$ cat config.mk
export PLATFORM = asap7
export DESIGN_NAME = dac_frame_arbiter
export DESIGN_NICKNAME = d
export VERILOG_FILES = /design/src/rtl/dac_pkg.sv /design/src/rtl/rr_pick.sv /design/src/rtl/dac_frame_arbiter.sv
export SDC_FILE = /design/constraint.sdc
export NUM_CORES = 1
export LEC_CHECK = 0
export ABC_CLOCK_PERIOD_IN_PS = 220
export BUFFER_PORTS_ARGS = -buffer_cell BUFx2_ASAP7_75t_R
export CAP_MARGIN = 20
export CORE_ASPECT_RATIO = 1.4
export CORE_MARGIN = 1.2
export CORE_UTILIZATION = 35
export CORNER = BC
export CTS_CLUSTER_DIAMETER = 40
export DETAILED_ROUTE_END_ITERATION = 7
export PLACE_DENSITY = 0.7
export SLEW_MARGIN = 0
export SYNTH_ARGS = -nofsm -noshare
export SYNTH_HDL_FRONTEND = slang
export SYNTH_SLANG_ARGS = --single-unit
$ cat constraint.sdc
# times in ps, capacitances in fF
create_clock -name sys_clk -period 220 [get_ports sys_clk]
set_input_delay 11 -clock sys_clk [delete_from_list [all_inputs] [get_ports sys_clk]]
set_output_delay 11 -clock sys_clk [all_outputs]
set_load 1 [all_outputs]
$ cat src/rtl/dac_pkg.sv
// Shared definitions for the AD5313R DAC control path: frame layout,
// command codes, arbiter state encoding and a width helper.
package dac_pkg;

  localparam int FRAME_WIDTH = 24;

  localparam logic [3:0] WR_INPUT  = 4'h1;
  localparam logic [3:0] UPDATE    = 4'h2;
  localparam logic [3:0] WR_UPDATE = 4'h3;
  localparam logic [3:0] RESET     = 4'h6;
  localparam logic [3:0] READBACK  = 4'h9;

  typedef enum logic [1:0] {
    IDLE,
    ISSUE,
    WAIT,
    GAP
  } arb_state_t;

  // Never returns less than 1 so single-entry indices still get a bit.
  function automatic int clog2(input int n);
    int w;
    w = 1;
    while ((1 << w) < n) w++;
    return w;
  endfunction

endpackage

$ cat src/rtl/rr_pick.sv
// Combinational round-robin priority encoder: first set bit of valid at or
// above ptr, wrapping modulo NUM_REQ.
module rr_pick import dac_pkg::*; #(
  parameter int NUM_REQ = 3,
  parameter int IDX_W   = clog2(NUM_REQ)
) (
  input  logic [NUM_REQ-1:0] valid,
  input  logic [IDX_W-1:0]   ptr,
  output logic               found,
  output logic [IDX_W-1:0]   index
);

  function automatic int wrap(input int v);
    return (v >= NUM_REQ) ? v - NUM_REQ : v;
  endfunction

  // Scan from the farthest offset inward so the hit closest to ptr is kept last.
  always_comb begin
    found = 1'b0;
    index = '0;
    for (int k = NUM_REQ - 1; k >= 0; k--) begin
      if (valid[wrap(int'(ptr) + k)]) begin
        found = 1'b1;
        index = IDX_W'(wrap(int'(ptr) + k));
      end
    end
  end

endmodule

$ cat src/rtl/dac_frame_arbiter.sv
// Round-robin arbiter/sequencer sharing one AD5313R serial shifter between
// several frame requesters, with completion watchdog and inter-frame gap.
module dac_frame_arbiter import dac_pkg::*; #(
  parameter int NUM_REQ         = 3,
  parameter int FRAME_WIDTH     = dac_pkg::FRAME_WIDTH,
  parameter int WATCH_DOG_WIDTH = 12,
  parameter int GAP_CYCLES      = 4
) (
  input  logic                           sys_clk,
  input  logic                           sys_rst,
  input  logic [NUM_REQ-1:0]             req_valid,
  input  logic [NUM_REQ*FRAME_WIDTH-1:0] req_frame,
  output logic [NUM_REQ-1:0]             req_ready,
  output logic [NUM_REQ-1:0]             req_done,
  output logic                           shf_valid,
  output logic [FRAME_WIDTH-1:0]         shf_frame,
  input  logic                           shf_ready,
  input  logic                           shf_done,
  output logic                           shf_abort,
  output logic                           busy,
  output logic [clog2(NUM_REQ)-1:0]      grant_id,
  output logic                           timeout_err,
  input  logic                           err_clr
);

  localparam int IDX_W = clog2(NUM_REQ);
  localparam int GAP_W = clog2(GAP_CYCLES + 1);

  arb_state_t                 state_q, state_d;
  logic [WATCH_DOG_WIDTH-1:0] wd_q, wd_d;
  logic [GAP_W-1:0]           gap_q, gap_d;
  logic [IDX_W-1:0]           ptr_q, ptr_d;
  logic [IDX_W-1:0]           grant_q, grant_d;
  logic [FRAME_WIDTH-1:0]     frame_q, frame_d;
  logic [NUM_REQ-1:0]         ready_q, ready_d;
  logic [NUM_REQ-1:0]         done_q, done_d;
  logic                       shf_valid_q, shf_valid_d;
  logic                       abort_q, abort_d;
  logic                       err_q, err_d;
  logic                       busy_q, busy_d;
  logic                       err_set;

  logic                       pick_found;
  logic [IDX_W-1:0]           pick_idx;
  logic [FRAME_WIDTH-1:0]     frame_slot [NUM_REQ];

  for (genvar gi = 0; gi < NUM_REQ; gi++) begin : g_slot
    assign frame_slot[gi] = req_frame[gi*FRAME_WIDTH +: FRAME_WIDTH];
  end

  rr_pick #(
    .NUM_REQ (NUM_REQ),
    .IDX_W   (IDX_W)
  ) u_pick (
    .valid (req_valid),
    .ptr   (ptr_q),
    .found (pick_found),
    .index (pick_idx)
  );

  always_comb begin
    state_d     = state_q;
    wd_d        = wd_q;
    gap_d       = gap_q;
    ptr_d       = ptr_q;
    grant_d     = grant_q;
    frame_d     = frame_q;
    shf_valid_d = shf_valid_q;
    ready_d     = '0;
    done_d      = '0;
    abort_d     = 1'b0;
    err_set     = 1'b0;

    case (state_q)
      IDLE: begin
        if (pick_found) begin
          grant_d           = pick_idx;
          frame_d           = frame_slot[pick_idx];
          ready_d[pick_idx] = 1'b1;
          shf_valid_d       = 1'b1;
          wd_d              = '0;
          state_d           = ISSUE;
        end
      end
      ISSUE: begin
        // An accepted handshake beats a watchdog expiry in the same cycle.
        if (shf_ready) begin
          shf_valid_d = 1'b0;
          wd_d        = '0;
          state_d     = WAIT;
        end else if (&wd_q) begin
          shf_valid_d = 1'b0;
          abort_d     = 1'b1;
          err_set     = 1'b1;
          gap_d       = '0;
          state_d     = GAP;
        end else begin
          wd_d = wd_q + 1'b1;
        end
      end
      WAIT: begin
        if (shf_done) begin
          done_d[grant_q] = 1'b1;
          gap_d           = '0;
          state_d         = GAP;
        end else if (&wd_q) begin
          abort_d = 1'b1;
          err_set = 1'b1;
          gap_d   = '0;
          state_d = GAP;
        end else begin
          wd_d = wd_q + 1'b1;
        end
      end
      GAP: begin
        if (gap_q == GAP_W'(GAP_CYCLES - 1)) begin
          state_d = IDLE;
          // Most recent owner drops to lowest priority for the next round.
          if (grant_q == IDX_W'(NUM_REQ - 1)) ptr_d = '0;
          else                                ptr_d = grant_q + 1'b1;
        end else begin
          gap_d = gap_q + 1'b1;
        end
      end
      default: state_d = IDLE;
    endcase

    if (err_set)      err_d = 1'b1;
    else if (err_clr) err_d = 1'b0;
    else              err_d = err_q;

    busy_d = (state_d != IDLE);
  end

  always_ff @(posedge sys_clk) begin
    if (!sys_rst) begin
      state_q     <= IDLE;
      wd_q        <= '0;
      gap_q       <= '0;
      ptr_q       <= '0;
      grant_q     <= '0;
      frame_q     <= '0;
      ready_q     <= '0;
      done_q      <= '0;
      shf_valid_q <= 1'b0;
      abort_q     <= 1'b0;
      err_q       <= 1'b0;
      busy_q      <= 1'b0;
    end else begin
      state_q     <= state_d;
      wd_q        <= wd_d;
      gap_q       <= gap_d;
      ptr_q       <= ptr_d;
      grant_q     <= grant_d;
      frame_q     <= frame_d;
      ready_q     <= ready_d;
      done_q      <= done_d;
      shf_valid_q <= shf_valid_d;
      abort_q     <= abort_d;
      err_q       <= err_d;
      busy_q      <= busy_d;
    end
  end

  assign req_ready   = ready_q;
  assign req_done    = done_q;
  assign shf_valid   = shf_valid_q;
  assign shf_frame   = frame_q;
  assign shf_abort   = abort_q;
  assign busy        = busy_q;
  assign grant_id    = grant_q;
  assign timeout_err = err_q;

endmodule

Yosys cells after proc, flatten, opt, wreduce, memory -nomap -nowiden
Index checks and enable logic that the tools add are counted.
- bits in registers: 55
- word-level logic and storage cells: 110
- output and inout port bits: 36
- bitwise gates (word level): 1
- mux-type cells: 52
- add/subtract/negate cells: 8
- reductions and logical operators: 16
- equal/unequal tests: 10
- magnitude comparators: 11
- operator list (kind ; number):
    $lt A32 B4 Y1 const B ; 3
    $mux W32 ; 3
    $ge A32 B3 Y1 const B ; 2
    $sub A32 B3 Y32 const B ; 2
    $bmux W24 S2 ; 1
    $mux W12 ; 4
    $mux W24 ; 2
    $pmux W12 S3 ; 1
    $mux W1 ; 19
    $mux W2 ; 9
    $reduce_and A3 Y1 ; 5
    $add A12 B1 Y12 const B ; 1
    $mux W3 ; 4
    $reduce_and A12 Y1 ; 1
    $pmux W3 S3 ; 1
    $ne A2 B2 Y1 const B ; 4
    $pmux W2 S4 ; 1
    $bmux W1 S2 ; 3
    $eq A2 B2 Y1 const B ; 3
    $lt A2 B3 Y1 const B ; 2
    $reduce_bool A2 Y1 ; 3
    $reduce_bool A3 Y1 ; 2
    $demux W1 S2 ; 2
    $ge A2 B1 Y1 const B ; 2
    15 further kinds ; 18

Logic depth before layout (Yosys ltp)
Gate-level depths: netlist of run 1.
- depth after elaboration: 13
- gate-level depth with buffers: 7
- gate-level depth less buffers: 5

Cells and area by module
A second synthesis of run 1 with hierarchy kept.
- cell total of the unflattened synthesis: 342
- area total of the unflattened synthesis: 42.486 um2
- by module, submodules not included (module ; area each (um2) ; sequential area each (um2) ; cells an instance ; instances):
    dac_frame_arbiter ; 41.626 ; 16.038 ; 333 ; 1
    rr_pick ; 0.860 ; 0.000 ; 9 ; 1

Worst setup path before layout of run 1
No wires, ideal clock.
- kind: register to register
- from: reg wd_q[6]
- to: reg wd_q[5]
- period minus slack after synthesis: 199.7 ps
- cell stages (with the launch flop): 6
- data arrival time: 184.3 ps
- slack: 20.3 ps
- setup time: 15.4 ps
- path buffers: 0
- cell sequence: DFFHQNx1 -> OR5x1 -> OR3x2 -> AND5x1 -> OR4x1 -> NAND2x2
- longest elaborated chain between the ends: 4
- elaborated cells between the ends (all ways): 5
- RTL lines (what ; RTL line ; RTL):
    start: declaration ; dac_frame_arbiter.sv:30 ; logic [WATCH_DOG_WIDTH-1:0] wd_q, wd_d;
    start signal: assignment ; dac_frame_arbiter.sv:151 ; wd_q <= wd_d;
    $reduce_and A12 Y1 * ; dac_frame_arbiter.sv:91, dac_frame_arbiter.sv:106 ;
    $mux W12 * ; - ;
    $mux W12, on equally long branches ; - ;
    $pmux W12 S3 * ; - ;
Every way passes the cells marked *; elsewhere a longest branch is shown, timed or not. The select of a mux whose other input is x is not followed.
A chain may end at the register's enable or synchronous reset.

Worst setup path in the final report of run 1
- from: reg state_q[1]
- to: reg frame_q[0], in the netlist shf_frame[0]
- longest elaborated chain between the ends: 2
- RTL lines (what ; RTL line ; RTL):
    start: declaration ; dac_frame_arbiter.sv:29 ; arb_state_t state_q, state_d;
    start signal: assignment ; dac_frame_arbiter.sv:150 ; state_q <= state_d;
    $logic_not A2 Y1 ; dac_frame_arbiter.sv:74 ; case (state_q)
    $reduce_and A2 Y1 (no source line) ; - ;
    end signal: assignment ; dac_frame_arbiter.sv:155 ; frame_q <= frame_d;
    end: declaration ; dac_frame_arbiter.sv:34 ; logic [FRAME_WIDTH-1:0] frame_q, frame_d;
Every way passes these cells.

==> metrics.md, run 1 <==
| Metric | Value |
|---|---|
| Layout overhead on the synthesized area | 42.1% |
| Fill count | 540 |
| Share of total power in the clock network | 0.229 |
| Max-capacitance violation count | 0 |
| Worst relative slew slack | 0.782 |
| Setup TNS | 0 ps |
| Layout Utilization | 0.516 |
| Average detailed-routed wire length per instance | 1.88 microns |
| Number of nets in the layout | 586 |
| Register clock-pin slew on the reported worst setup and hold paths | 22 ps |
| Number of buffer and inverter stages on the critical path | 1 |
| Inserted Clock Buffers | 5 |
| Total power after layout | 0.885 mW |
| Hold Vio Cnt, Final | 0 |
| Deepest clock path buffer count | 2 |
| Status | complete, no violations |
| Clk sink count | 55 |
| Top Ports | 116 |
| Synth Instances | 314 |
| Leading area contributor after synthesis | DFFHQNx1 |
| Post-detailed-route DRC marker count | 0 |
| # H-tree levels | 2 |
| Share of the synthesized area in compound gates (AO/OA/AOI/OAI) | 0.284 |
| HPWL reported at the end of detailed placement | 800 microns |
| Async SR Flop Fraction | 0 |
| Area of the mapped netlist | 40.7 sq um |
| Max Slew Vio Count | 0 |
| Clock period minus final worst setup slack | 211 ps |
| Total core area | 112 sq um |
| Post-synthesis share of cell area spent on and, or, nand and nor gates | 0.233 |
| Switching part of the total | 0.275 |
| Unrepaired setup endpoints after global routing | no |
| Chip width | 11.5 microns |
| Xor and xnor fraction of the mapped netlist area | 0.00394 |
| Fraction of synthesized cell area taken by the top area cell type | 0.394 |
| Number of register bits inferred by synthesis | 55 |
| Via count of the first global-routing pass | 3,582 |
| End point of the critical path | shf_frame[0]$_SDFFE_PN0P_ |
| Dominant combinational cell family by area after synthesis | compound AO/OA/AOI/OAI gates |
| Iter 0 DRT Violations | 92 |
| Dominant cells by area after synthesis | DFFHQNx1 39%, AO222x2 10%, AO21x1 7.1%, AND2x2 6.5%, INVx1 5.3% |
| Maximum fanout along the worst path | 25 |
| R2R Path End | shf_frame[0]$_SDFFE_PN0P_ |
| Share of cells above drive strength 1 | 0.588 |
| Setup bufs post-CTS | 0 |
| Nets in the synthesized netlist | 394 |
| Least-Margin Pin Slew | 69.9 ps |
| Post-Route WL | 1.13 mm |
| CTS tree | done |
| Required time at the worst-slack endpoint | 258 ps |
| Adder-cell share of the synthesized area | 0 |
| Type of the worst setup path | flip-flop to flip-flop |
| P per Cell Area | 15,300 mW/mm^2 |
| Die Outline Area | 174 sq um |
| Setup violators final | 0 |
| Critical path cell sequence | AND3x2 -> AND2x2 -> AND3x2 -> AO222x2 -> BUFx2 |
| Residual overflow from global routing | 0 |
| Vert. Die Dim | 15.2 microns |
| Worst setup slack for register-to-register paths | 9 ps |
| Post-route antenna net violation count | 0 |
| Most used flip-flop cell after synthesis | DFFHQNx1 |
| Element type at the critical path start | flip-flop |
| Avg Inst Size Synth | 0.130 sq um |
| Root buffer cell | BUFx4 |
| Maximum number of pins on one net before global-route repair | 26 |
| Slowest cell on the critical path | DFFHQNx1 |
| Hold WC Path Type | input port to flip-flop |
| CP arrival | 249 ps |
| Delay of the slowest cell on the worst path | 57 ps |
| Effective utilization at floorplan | 0.363 |
| Sequential cell fraction of total power | 0.485 |
| Final weighted congestion of routability-driven global placement | 0.530 |
| R2r startpoint | state_q[1]$_SDFF_PN0_ |
| Total net switching power | 0.243 mW |
| Cell count along the critical path | 5 |
| Portion of total power attributed to combinational logic | 0.286 |
| All-Layer GR Usage | 0.0779 |
| Via density per instance | 6.32 |
| Via count of the routed design | 3,787 |
| CP dominant cell by count | AND3x2 |
| Count of synthesis-stage warnings from yosys | 1 |
| Clk Latency, worst-skew pair | 45 ps |
| Global-route wire length before repair | 1.77 mm |
| Worst VDD drop | 0.00554 V |
| Skew final | 2.88 ps |
| First drt pass iteration count | 4 |
| Maximum clock frequency | 4750 MHz |
| Endpoint class of the critical path | flip-flop |
| Static leakage | 35.1 nW |
| Top delay family on crit path | simple AND/OR/NAND/NOR gates |
| P_int | 0.641 mW |
| Row cnt | 46 |
| IO Port Bufs | 115 |
| Library cells used by synthesis | 37 |
| Timing startpoint of the critical path | state_q[1]$_SDFF_PN0_ |
| Worst Reg2Reg Path Length in Cells | 5 |
| Part of the cycle the worst path needs | 0.957 |
| Number of antenna cells inserted | 0 |
| Sequential share of the synthesized area | 0.394 |
[routing by layer]
layer | wire length [microns] | global-route usage | vias up
M1 | - | - | 1511
M2 | 430 | 0.174 | 1939
M3 | 525 | 0.155 | 288
M4 | 117 | 0.0201 | 49
M5 | 54 | 0.0283 | 0
M6 | 0 | 0 | 0
M7 | 0 | 0 | -
[cell families after synthesis]
kind of cell | after synthesis
buffers and inverters | 66
DFF | 55
and+or+nand+nor | 100
xor gates and xnor gates | 1
AOI/OAI and AO/OA | 92
[state kept, by name, indices dropped and copies added, names as in the netlist]
register / count
shf_valid: 1
grant_id: 2
req_done: 3
shf_abort: 1
shf_frame: 24
state_q: 2
wd_q: 12
ptr_q: 2
timeout_err: 1
gap_q: 3
req_ready: 3
busy: 1
[metrics by stage]
step / hold WS, ps / area [sq um] / cells / setup WS [ps]
after floorplan: 11.8 / 40.7 / 314 / 20.3
after global placement: 29.2 / 51.4 / 515 / 17.1
after detailed placement: 29.3 / 51.4 / 515 / 14.6
final: 4.56 / 57.8 / 599 / 9.50
after global routing: 3.80 / 57.8 / 599 / 3.10
after CTS: 3.81 / 57.8 / 599 / 5.63
[worst register-to-register path, delay by kind of cell (launching register included)]
| family | cells | stage delay, ps |
|---|---|---|
| AO/OA/AOI/OAI | 1 | 34 |
| buffers and inverters | 1 | 13 |
| flip-flops | 1 | 57 |
| AND/OR/NAND/NOR | 3 | 100 |
[layout by cell type, fill, tap and decap left out, drive strengths merged, types with 2 or more instances in the layout]
master,netlist,final
BUF,16,209
DFFHQN,55,55
INV,50,50
AO21,33,33
AND2,30,30
AO222,24,24
AND3,18,18
OR3,11,11
OA21,9,9
OAI21,8,8
NOR2,8,8
NAND2,8,8
OR2,7,7
OR4,6,6
OA211,6,6
AND4,5,5
AO221,3,3
NAND3,2,2
OR5,2,2
NOR3,2,2
AOI211,2,2
[Yosys cell counts, types with 2 or more instances]
cell type  number
AND3x2          2
AO222x2        24
OAI21x1         8
INVx1          49
OR2x2           7
AND4x1          5
OR3x2           3
DFFHQNx1       55
BUFx3           3
OR5x1           2
NAND2x1         7
AOI211x1        2
BUFx2          12
NOR2x1          8
NOR3x1          2
NAND3x1         2
AO221x1         3
AND2x2         30
AO21x1         33
OA21x2          9
OR4x1           6
AND3x1         16
OA211x2         6
OR3x1           7
[power by group through the flow]
| stage | Clock (mW) | Combinational, mW | Sequential, mW |
|---|---|---|---|
| after floorplan | 0 | 0.144 | 0.439 |
| after global routing | 0.217 | 0.264 | 0.430 |
| after CTS | 0.205 | 0.252 | 0.428 |
| final | 0.202 | 0.253 | 0.429 |
| after global placement | 0 | 0.210 | 0.443 |
| after detailed placement | 0 | 0.212 | 0.444 |
[worst min-delay path by stage]
| stage | cells after the start | slack [ps] | to | from |
|---|---|---|---|---|
| 4_1_cts | 2 | 4 | req_ready[2]$_SDFF_PN0_ | req_valid[2] |
| 3_3_place_gp | 2 | 29 | req_ready[1]$_SDFF_PN0_ | sys_rst |
| 2_1_floorplan | 1 | 12 | state_q[0]$_SDFF_PN0_ | sys_rst |
| 5_1_grt | 4 | 4 | shf_frame[2]$_SDFFE_PN0P_ | req_frame[50] |
| 6_report | 4 | 5 | req_ready[1]$_SDFF_PN0_ | sys_rst |
| 3_5_place_dp | 2 | 29 | req_ready[1]$_SDFF_PN0_ | sys_rst |
[layout make-up]
| type | count | area, sq um | area share |
|---|---|---|---|
| multi-input cells | 193 | 21.2 | 0.366 |
| flip-flops and latches | 55 | 16.1 | 0.278 |
| repair buffers | 201 | 14.9 | 0.257 |
| well taps | 92 | 2.68 | 0.0464 |
| inverters | 50 | 2.20 | 0.0381 |
| clock buffers | 8 | 0.816 | 0.0141 |
[what timing repair did]
action | CTS | global route
hold buffers | 76 | 0
gates resized for setup | 0 | 1
endpoints found under the setup margin | 0 | 20
hold endpoints to repair | 29 | 0
No activity file was read; power rests on OpenSTA's default activity.
==> inputs of run 2 (changes only) <==
CELL_PAD_IN_SITES_DETAIL_PLACEMENT = 0   (was unset)
CELL_PAD_IN_SITES_GLOBAL_PLACEMENT = 1   (was unset)
PLACE_DENSITY = 0.84   (was 0.7)
==> run 2 against run 1 <==
Compared with the run above:
- maximum frequency rose by 0.57%
- total power rose by 2.4%
- final area rose by 0.33%
- worst hold slack got worse by 1.4 ps
- clock power rose by 10%
- largest cell class unchanged
- die area did not move
- largest power group unchanged
- worst setup slack improved by 1.2 ps
- sequential cell count did not move
- sequential share of layout area fell by 0.12 points
- first-iteration DRC count rose by 43%
- critical endpoint is now shf_frame[21]$_SDFFE_PN0P_
- clock skew rose by 0.34 ps
- combinational power barely moved
==> metrics.md, run 2 (synthesized netlist as in run 1, its figures left out) <==
| Metric | Value |
|---|---|
| Status | complete, no violations |
| CP arrival | 248 ps (about the same) |
| Least-Margin Pin Slew | 68.1 ps (-1.75 ps) |
| Number of antenna cells inserted | 0 (unchanged) |
| Worst VDD drop | 0.00391 V (-29%) |
| Most frequent standard cell in the layout excluding fill and tap cells | BUFx2 |
| Root buffer cell | BUFx4 |
| Post-route antenna net violation count | 0 (unchanged) |
| Max-capacitance violation count | 0 (unchanged) |
| Delay of the slowest cell on the worst path | 57 ps (about the same) |
| Hold Vio Cnt, Final | 0 (unchanged) |
| Element type at the critical path start | flip-flop |
| Share of cells above drive strength 1 | 0.587 (-0.00116) |
| Average detailed-routed wire length per instance | 1.82 microns (-3.6%) |
| Critical path cell sequence | AND3x2 -> AND2x2 -> AND3x2 -> AO222x2 -> BUFx2 |
| Maximum number of pins on one net before global-route repair | 26 (unchanged) |
| Number of nets in the layout | 587 (+0.17%) |
| Deepest clock path buffer count | 2 (unchanged) |
| Placed Cells incl. Taps | 516 (+0.19%) |
| Setup violators final | 0 (unchanged) |
| HPWL reported at the end of detailed placement | 796 microns (-0.43%) |
| Iter 0 DRT Violations | 132 (+43%) |
| Required time at the worst-slack endpoint | 258 ps (about the same) |
| P per Cell Area | 15,600 mW/mm^2 (+2.1%) |
| Maximum clock frequency | 4780 MHz (+0.57%) |
| All-Layer GR Usage | 0.0749 (-0.00298) |
| Setup bufs post-CTS | 0 (unchanged) |
| Unrepaired setup endpoints after global routing | no |
| Number of cells on the worst hold path | 4 (unchanged) |
| Slowest cell on the critical path | DFFHQNx1 |
| Residual overflow from global routing | 0 (unchanged) |
| Row cnt | 46 (unchanged) |
| Worst slack, placed | 22.0 ps (+7.32 ps) |
| Setup TNS | 0 ps (unchanged) |
| Worst relative slew slack | 0.787 (+0.00548) |
| Via count of the routed design | 3,782 (-0.13%) |
| Clk Latency, worst-skew pair | 45 ps (about the same) |
| Inserted Clock Buffers | 5 (unchanged) |
| Via count of the first global-routing pass | 3,603 (+0.59%) |
| Top Ports | 116 (unchanged) |
| Flip-flop count of the largest register, all copies and words added | 24 (unchanged) |
| Skew final | 3.22 ps (+0.341 ps) |
| Die Outline Area | 174 sq um (unchanged) |
| Top delay family on crit path | simple AND/OR/NAND/NOR gates |
| Clk sink count | 55 (unchanged) |
| Vert. Die Dim | 15.2 microns (unchanged) |
| Global-route wire length before repair | 1.74 mm (-2.1%) |
| Endpoint class of the critical path | flip-flop |
| CTS tree | done |
| Chip width | 11.5 microns (unchanged) |
| IO Port Bufs | 115 (unchanged) |
| # H-tree levels | 2 (unchanged) |
| Effective utilization at floorplan | 0.363 (unchanged) |
| Post-Route WL | 1.09 mm (-3.5%) |
| CP dominant cell by count | AND3x2 |
| Post-detailed-route DRC marker count | 0 (unchanged) |
| Clock period minus final worst setup slack | 209 ps (-1.20 ps) |
| Maximum fanout along the worst path | 25 (unchanged) |
| Layout Utilization | 0.518 (+0.00169) |
| Number of buffer and inverter stages on the critical path | 1 (unchanged) |
| Cell count along the critical path | 5 (unchanged) |
| Type of the worst setup path | flip-flop to flip-flop |
| Static leakage | 35.3 nW (+0.50%) |
| Non-filler instance count after layout | 600 (+0.17%) |
| Final weighted congestion of routability-driven global placement | 0.541 (+2.0%) |
| Total core area | 112 sq um (unchanged) |
| Max Slew Vio Count | 0 (unchanged) |
| Layout overhead on the synthesized area | 42.6% |
| Setup slack of the critical path after layout | 10.7 ps (+1.20 ps) |
| Via density per instance | 6.30 (-0.30%) |
| Part of the cycle the worst path needs | 0.951 (-0.00546) |
| Worst Reg2Reg Path Length in Cells | 5 (unchanged) |
| Hold WC Path Type | input port to flip-flop |
| Commonest cells after routing, fill and taps aside | 191 x BUFx2, 55 x DFFHQNx1, 49 x INVx1 |
| Register clock-pin slew on the reported worst setup and hold paths | 23 ps (about the same) |
| First drt pass iteration count | 3 (-1) |
[run 2: final cells by class]
type / instances / area, sq um
fillers: 566 / 54.0
multi-input cells: 193 / 21.2
flip-flops and latches: 55 / 16.0
repair buffers: 202 / 14.9
well taps: 92 / 2.68
inverters: 50 / 2.20
clock buffers: 7 / 0.860
clock inverters: 1 / 0.0729
[run 2: where the power goes]
part	internal, mW	leakage, nW	switching (mW)	total [mW]
Combinational	0.145	25.6	0.110	0.255
Sequential	0.414	8.96	0.0132	0.428
Clock	0.0992	0.745	0.124	0.223
Total	0.659	35.3	0.247	0.906
[run 2: stage by stage]
stage | area (sq um) | hold slack (ps) | power (mW)
after detailed placement | 51.5 | 28.8 | 0.657
after global routing | 58.0 | 3.20 | 0.932
after global placement | 51.5 | 29.1 | 0.656
final | 58.0 | 3.19 | 0.906
after CTS | 58.0 | 3.23 | 0.909
after floorplan | 40.7 | 11.8 | 0.583
[run 2: per-layer routing]
layer	global-route usage	wire length [microns]	vias up
M7	0	0	-
M6	0	0	0
M5	0.0227	46	0
M4	0.0203	109	51
M3	0.154	515	229
M2	0.166	417	1989
M1	-	-	1513
[run 2: worst paths after layout]
| path | slack [ps] | endpoint | start |
|---|---|---|---|
| max | 11 | shf_frame[21]$_SDFFE_PN0P_ | state_q[1]$_SDFF_PN0_ |
| min | 3 | req_ready[1]$_SDFF_PN0_ | sys_rst |
| max reg2reg | 11 | shf_frame[21]$_SDFFE_PN0P_ | state_q[1]$_SDFF_PN0_ |
| min reg2reg | 44 | wd_q[2]$_SDFFE_PN0P_ | wd_q[2]$_SDFFE_PN0P_ |
[run 2: worst register-to-register path: cells and delay by family, from the launching register on]
family,cells,stage delay (ps)
and+or+nand+nor,3,99
DFF,1,57
AOI/OAI and AO/OA,1,34
buffers and inverters,1,13
[run 2: what timing repair did]
| item | CTS | global route |
|---|---|---|
| endpoints found under the hold margin | 29 | 0 |
| hold buffers | 76 | 0 |
| resized for setup | 0 | 0 |
==> inputs of run 3 (changes only) <==
CTS_BUF_LIST = BUFx2_ASAP7_75t_R BUFx4_ASAP7_75t_R BUFx8_ASAP7_75t_R   (was unset)
MAX_ROUTING_LAYER = M5   (was unset)
==> run 3 against run 2 <==
Compared with the run above:
- total power fell by 3.3%
- sequential cell count did not move
- highest routed layer unchanged
- clock power fell by 13%
==> metrics.md, run 3 (synthesized netlist as in run 1, its figures left out) <==
| Metric | Value |
|---|---|
| Share of total power in the clock network | 0.221 (-0.026) |
| Post-Route WL | 1.09 mm (+0.37%) |
| All-Layer GR Usage | 0.0989 (+0.0240) |
| Total core area | 112 sq um (unchanged) |
| Clock period minus final worst setup slack | 210 ps (+0.653 ps) |
| Clk Latency, worst-skew pair | 44 ps (about the same) |
| Maximum number of pins on one net before global-route repair | 26 (unchanged) |
| Max-capacitance violation count | 0 (unchanged) |
| Least-Margin Pin Slew | 68.8 ps (+0.722 ps) |
| Max Slew Vio Count | 0 (unchanged) |
| Worst VDD drop | 0.00389 V (-0.61%) |
| Layout overhead on the synthesized area | 42.1% |
| Portion of total power attributed to combinational logic | 0.291 (+0.010) |
| Iter 0 DRT Violations | 68 (-48%) |
| Post-detailed-route DRC marker count | 0 (unchanged) |
| Average detailed-routed wire length per instance | 1.82 microns (+0.53%) |
| Part of the cycle the worst path needs | 0.954 (+0.00297) |
| Number of nets in the layout | 587 (unchanged) |
| Register clock-pin slew on the reported worst setup and hold paths | 22 ps (about the same) |
| Most frequent standard cell in the layout excluding fill and tap cells | BUFx2 |
| Hold Vio Cnt, Final | 0 (unchanged) |
| Flip-flop count of the largest register, all copies and words added | 24 (unchanged) |
| Number of antenna cells inserted | 0 (unchanged) |
| CP arrival | 247 ps (about the same) |
| HPWL reported at the end of detailed placement | 793 microns (-0.40%) |
| Vert. Die Dim | 15.2 microns (unchanged) |
| Switching part of the total | 0.273 (+0.000420) |
| Residual overflow from global routing | 0 (unchanged) |
| Sequential cell fraction of total power | 0.488 (+0.016) |
| Clk sink count | 55 (unchanged) |
| Element type at the critical path start | flip-flop |
| Die Outline Area | 174 sq um (unchanged) |
| Share of cells above drive strength 1 | 0.586 (-0.000815) |
| Post-route antenna net violation count | 0 (unchanged) |
| Inserted Clock Buffers | 5 (unchanged) |
| Deepest clock path buffer count | 2 (unchanged) |
| Setup violators final | 0 (unchanged) |
| Effective utilization at floorplan | 0.363 (unchanged) |
| Required time at the worst-slack endpoint | 257 ps (about the same) |
| # H-tree levels | 2 (unchanged) |
| Chip width | 11.5 microns (unchanged) |
| P per Cell Area | 15,200 mW/mm^2 (-3.0%) |
| Top Ports | 116 (unchanged) |
| First drt pass iteration count | 4 (+1) |
| Final weighted congestion of routability-driven global placement | 0.559 (+3.4%) |
| Via density per instance | 6.28 (-0.42%) |
| Row cnt | 46 (unchanged) |
| PostCTS Resize Cnt | 0 (unchanged) |
| Status | complete, no violations |
| Hold WC Path Type | input port to flip-flop |
| Layout Utilization | 0.516 (-0.00169) |
| Global-route wire length before repair | 1.76 mm (+1.4%) |
| Via count of the first global-routing pass | 3,640 (+1.0%) |
| CTS tree | done |
| Total power after layout | 0.876 mW (-3.3%) |
| Root buffer cell | BUFx4 |
| Maximum fanout along the worst path | 25 (unchanged) |
| Total net switching power | 0.239 mW (-3.1%) |
| Type of the worst setup path | flip-flop to flip-flop |
| Commonest cells after routing, fill and taps aside | 191 x BUFx2, 55 x DFFHQNx1, 49 x INVx1 |
| Unrepaired setup endpoints after global routing | no |
| Maximum clock frequency | 4760 MHz (-0.31%) |
| Skew final | 3.07 ps (-0.153 ps) |
| Setup TNS | 0 ps (unchanged) |
| IO Port Bufs | 115 (unchanged) |
| Endpoint class of the critical path | flip-flop |
| P_int | 0.637 mW (-3.3%) |
| Static leakage | 35.1 nW (-0.51%) |
| Worst relative slew slack | 0.785 (-0.00226) |
| Via count of the routed design | 3,760 (-0.58%) |
## run 3: cell count changes in the layout (fill, tap and decap cells not counted)
cell / before / now
BUFx12: 1 / 0
BUFx4f: 1 / 0
BUFx8: 0 / 1
INVx2: 1 / 2
INVx3: 1 / 0
## run 3: metrics by stage
stage	hold slack (ps)	instances	setup WS [ps]	instance area, sq um
floorplan	11.8	314	20.3	40.7
global placement	29.2	516	22.8	51.5
detailed placement	28.7	516	21.8	51.5
CTS	4.05	599	12.8	57.8
global route	4.39	599	4.33	57.8
finish	4.74	599	10.0	57.8
## run 3: layout make-up
class	count	area [sq um]
inverters	50	2.20
clock buffers	6	0.685
fillers	569	54.2
clock inverters	1	0.0583
repair buffers	202	14.9
well taps	92	2.68
flip-flops and latches	55	16.0
multi-input cells	193	21.2
## run 3: final timing paths
path	from	to	slack (ps)	cells after the start
setup / recovery	state_q[1]$_SDFF_PN0_	shf_frame[17]$_SDFFE_PN0P_	10	5
hold / removal	sys_rst	req_ready[1]$_SDFF_PN0_	5	4
setup reg to reg	state_q[1]$_SDFF_PN0_	shf_frame[17]$_SDFFE_PN0P_	10	5
hold reg to reg	wd_q[2]$_SDFFE_PN0P_	wd_q[2]$_SDFFE_PN0P_	43	1
## run 3: power by group through the flow
stage / Clock [mW] / Combinational (mW) / Sequential [mW]
6_report: 0.194 / 0.255 / 0.428
3_3_place_gp: 0 / 0.214 / 0.443
5_1_grt: 0.206 / 0.267 / 0.429
3_5_place_dp: 0 / 0.214 / 0.443
4_1_cts: 0.198 / 0.254 / 0.428
2_1_floorplan: 0 / 0.144 / 0.439
## run 3: what timing repair did
item | CTS | global route
hold buffers | 76 | 0
setup buffers | 0 | 0
endpoints found under the hold margin | 29 | 0
## run 3: critical path, stage by stage (launching register included)
cell,delay [ps]
DFFHQNx1,57
AND3x2,33
AND2x2,20
AND3x2,45
AO222x2,28
BUFx2,13
## run 3: per-layer routing
layer  wire length [microns]  up-vias  global-route usage  part of all wire
M1                         -     1512                   -                 -
M2                       429     1966               0.168              0.39
M3                       512      230               0.154              0.47
M4                        91       52              0.0172             0.083
M5                        59        0              0.0288             0.054
M6                         0        0                   -                 0
M7                         0        -                   -                 0
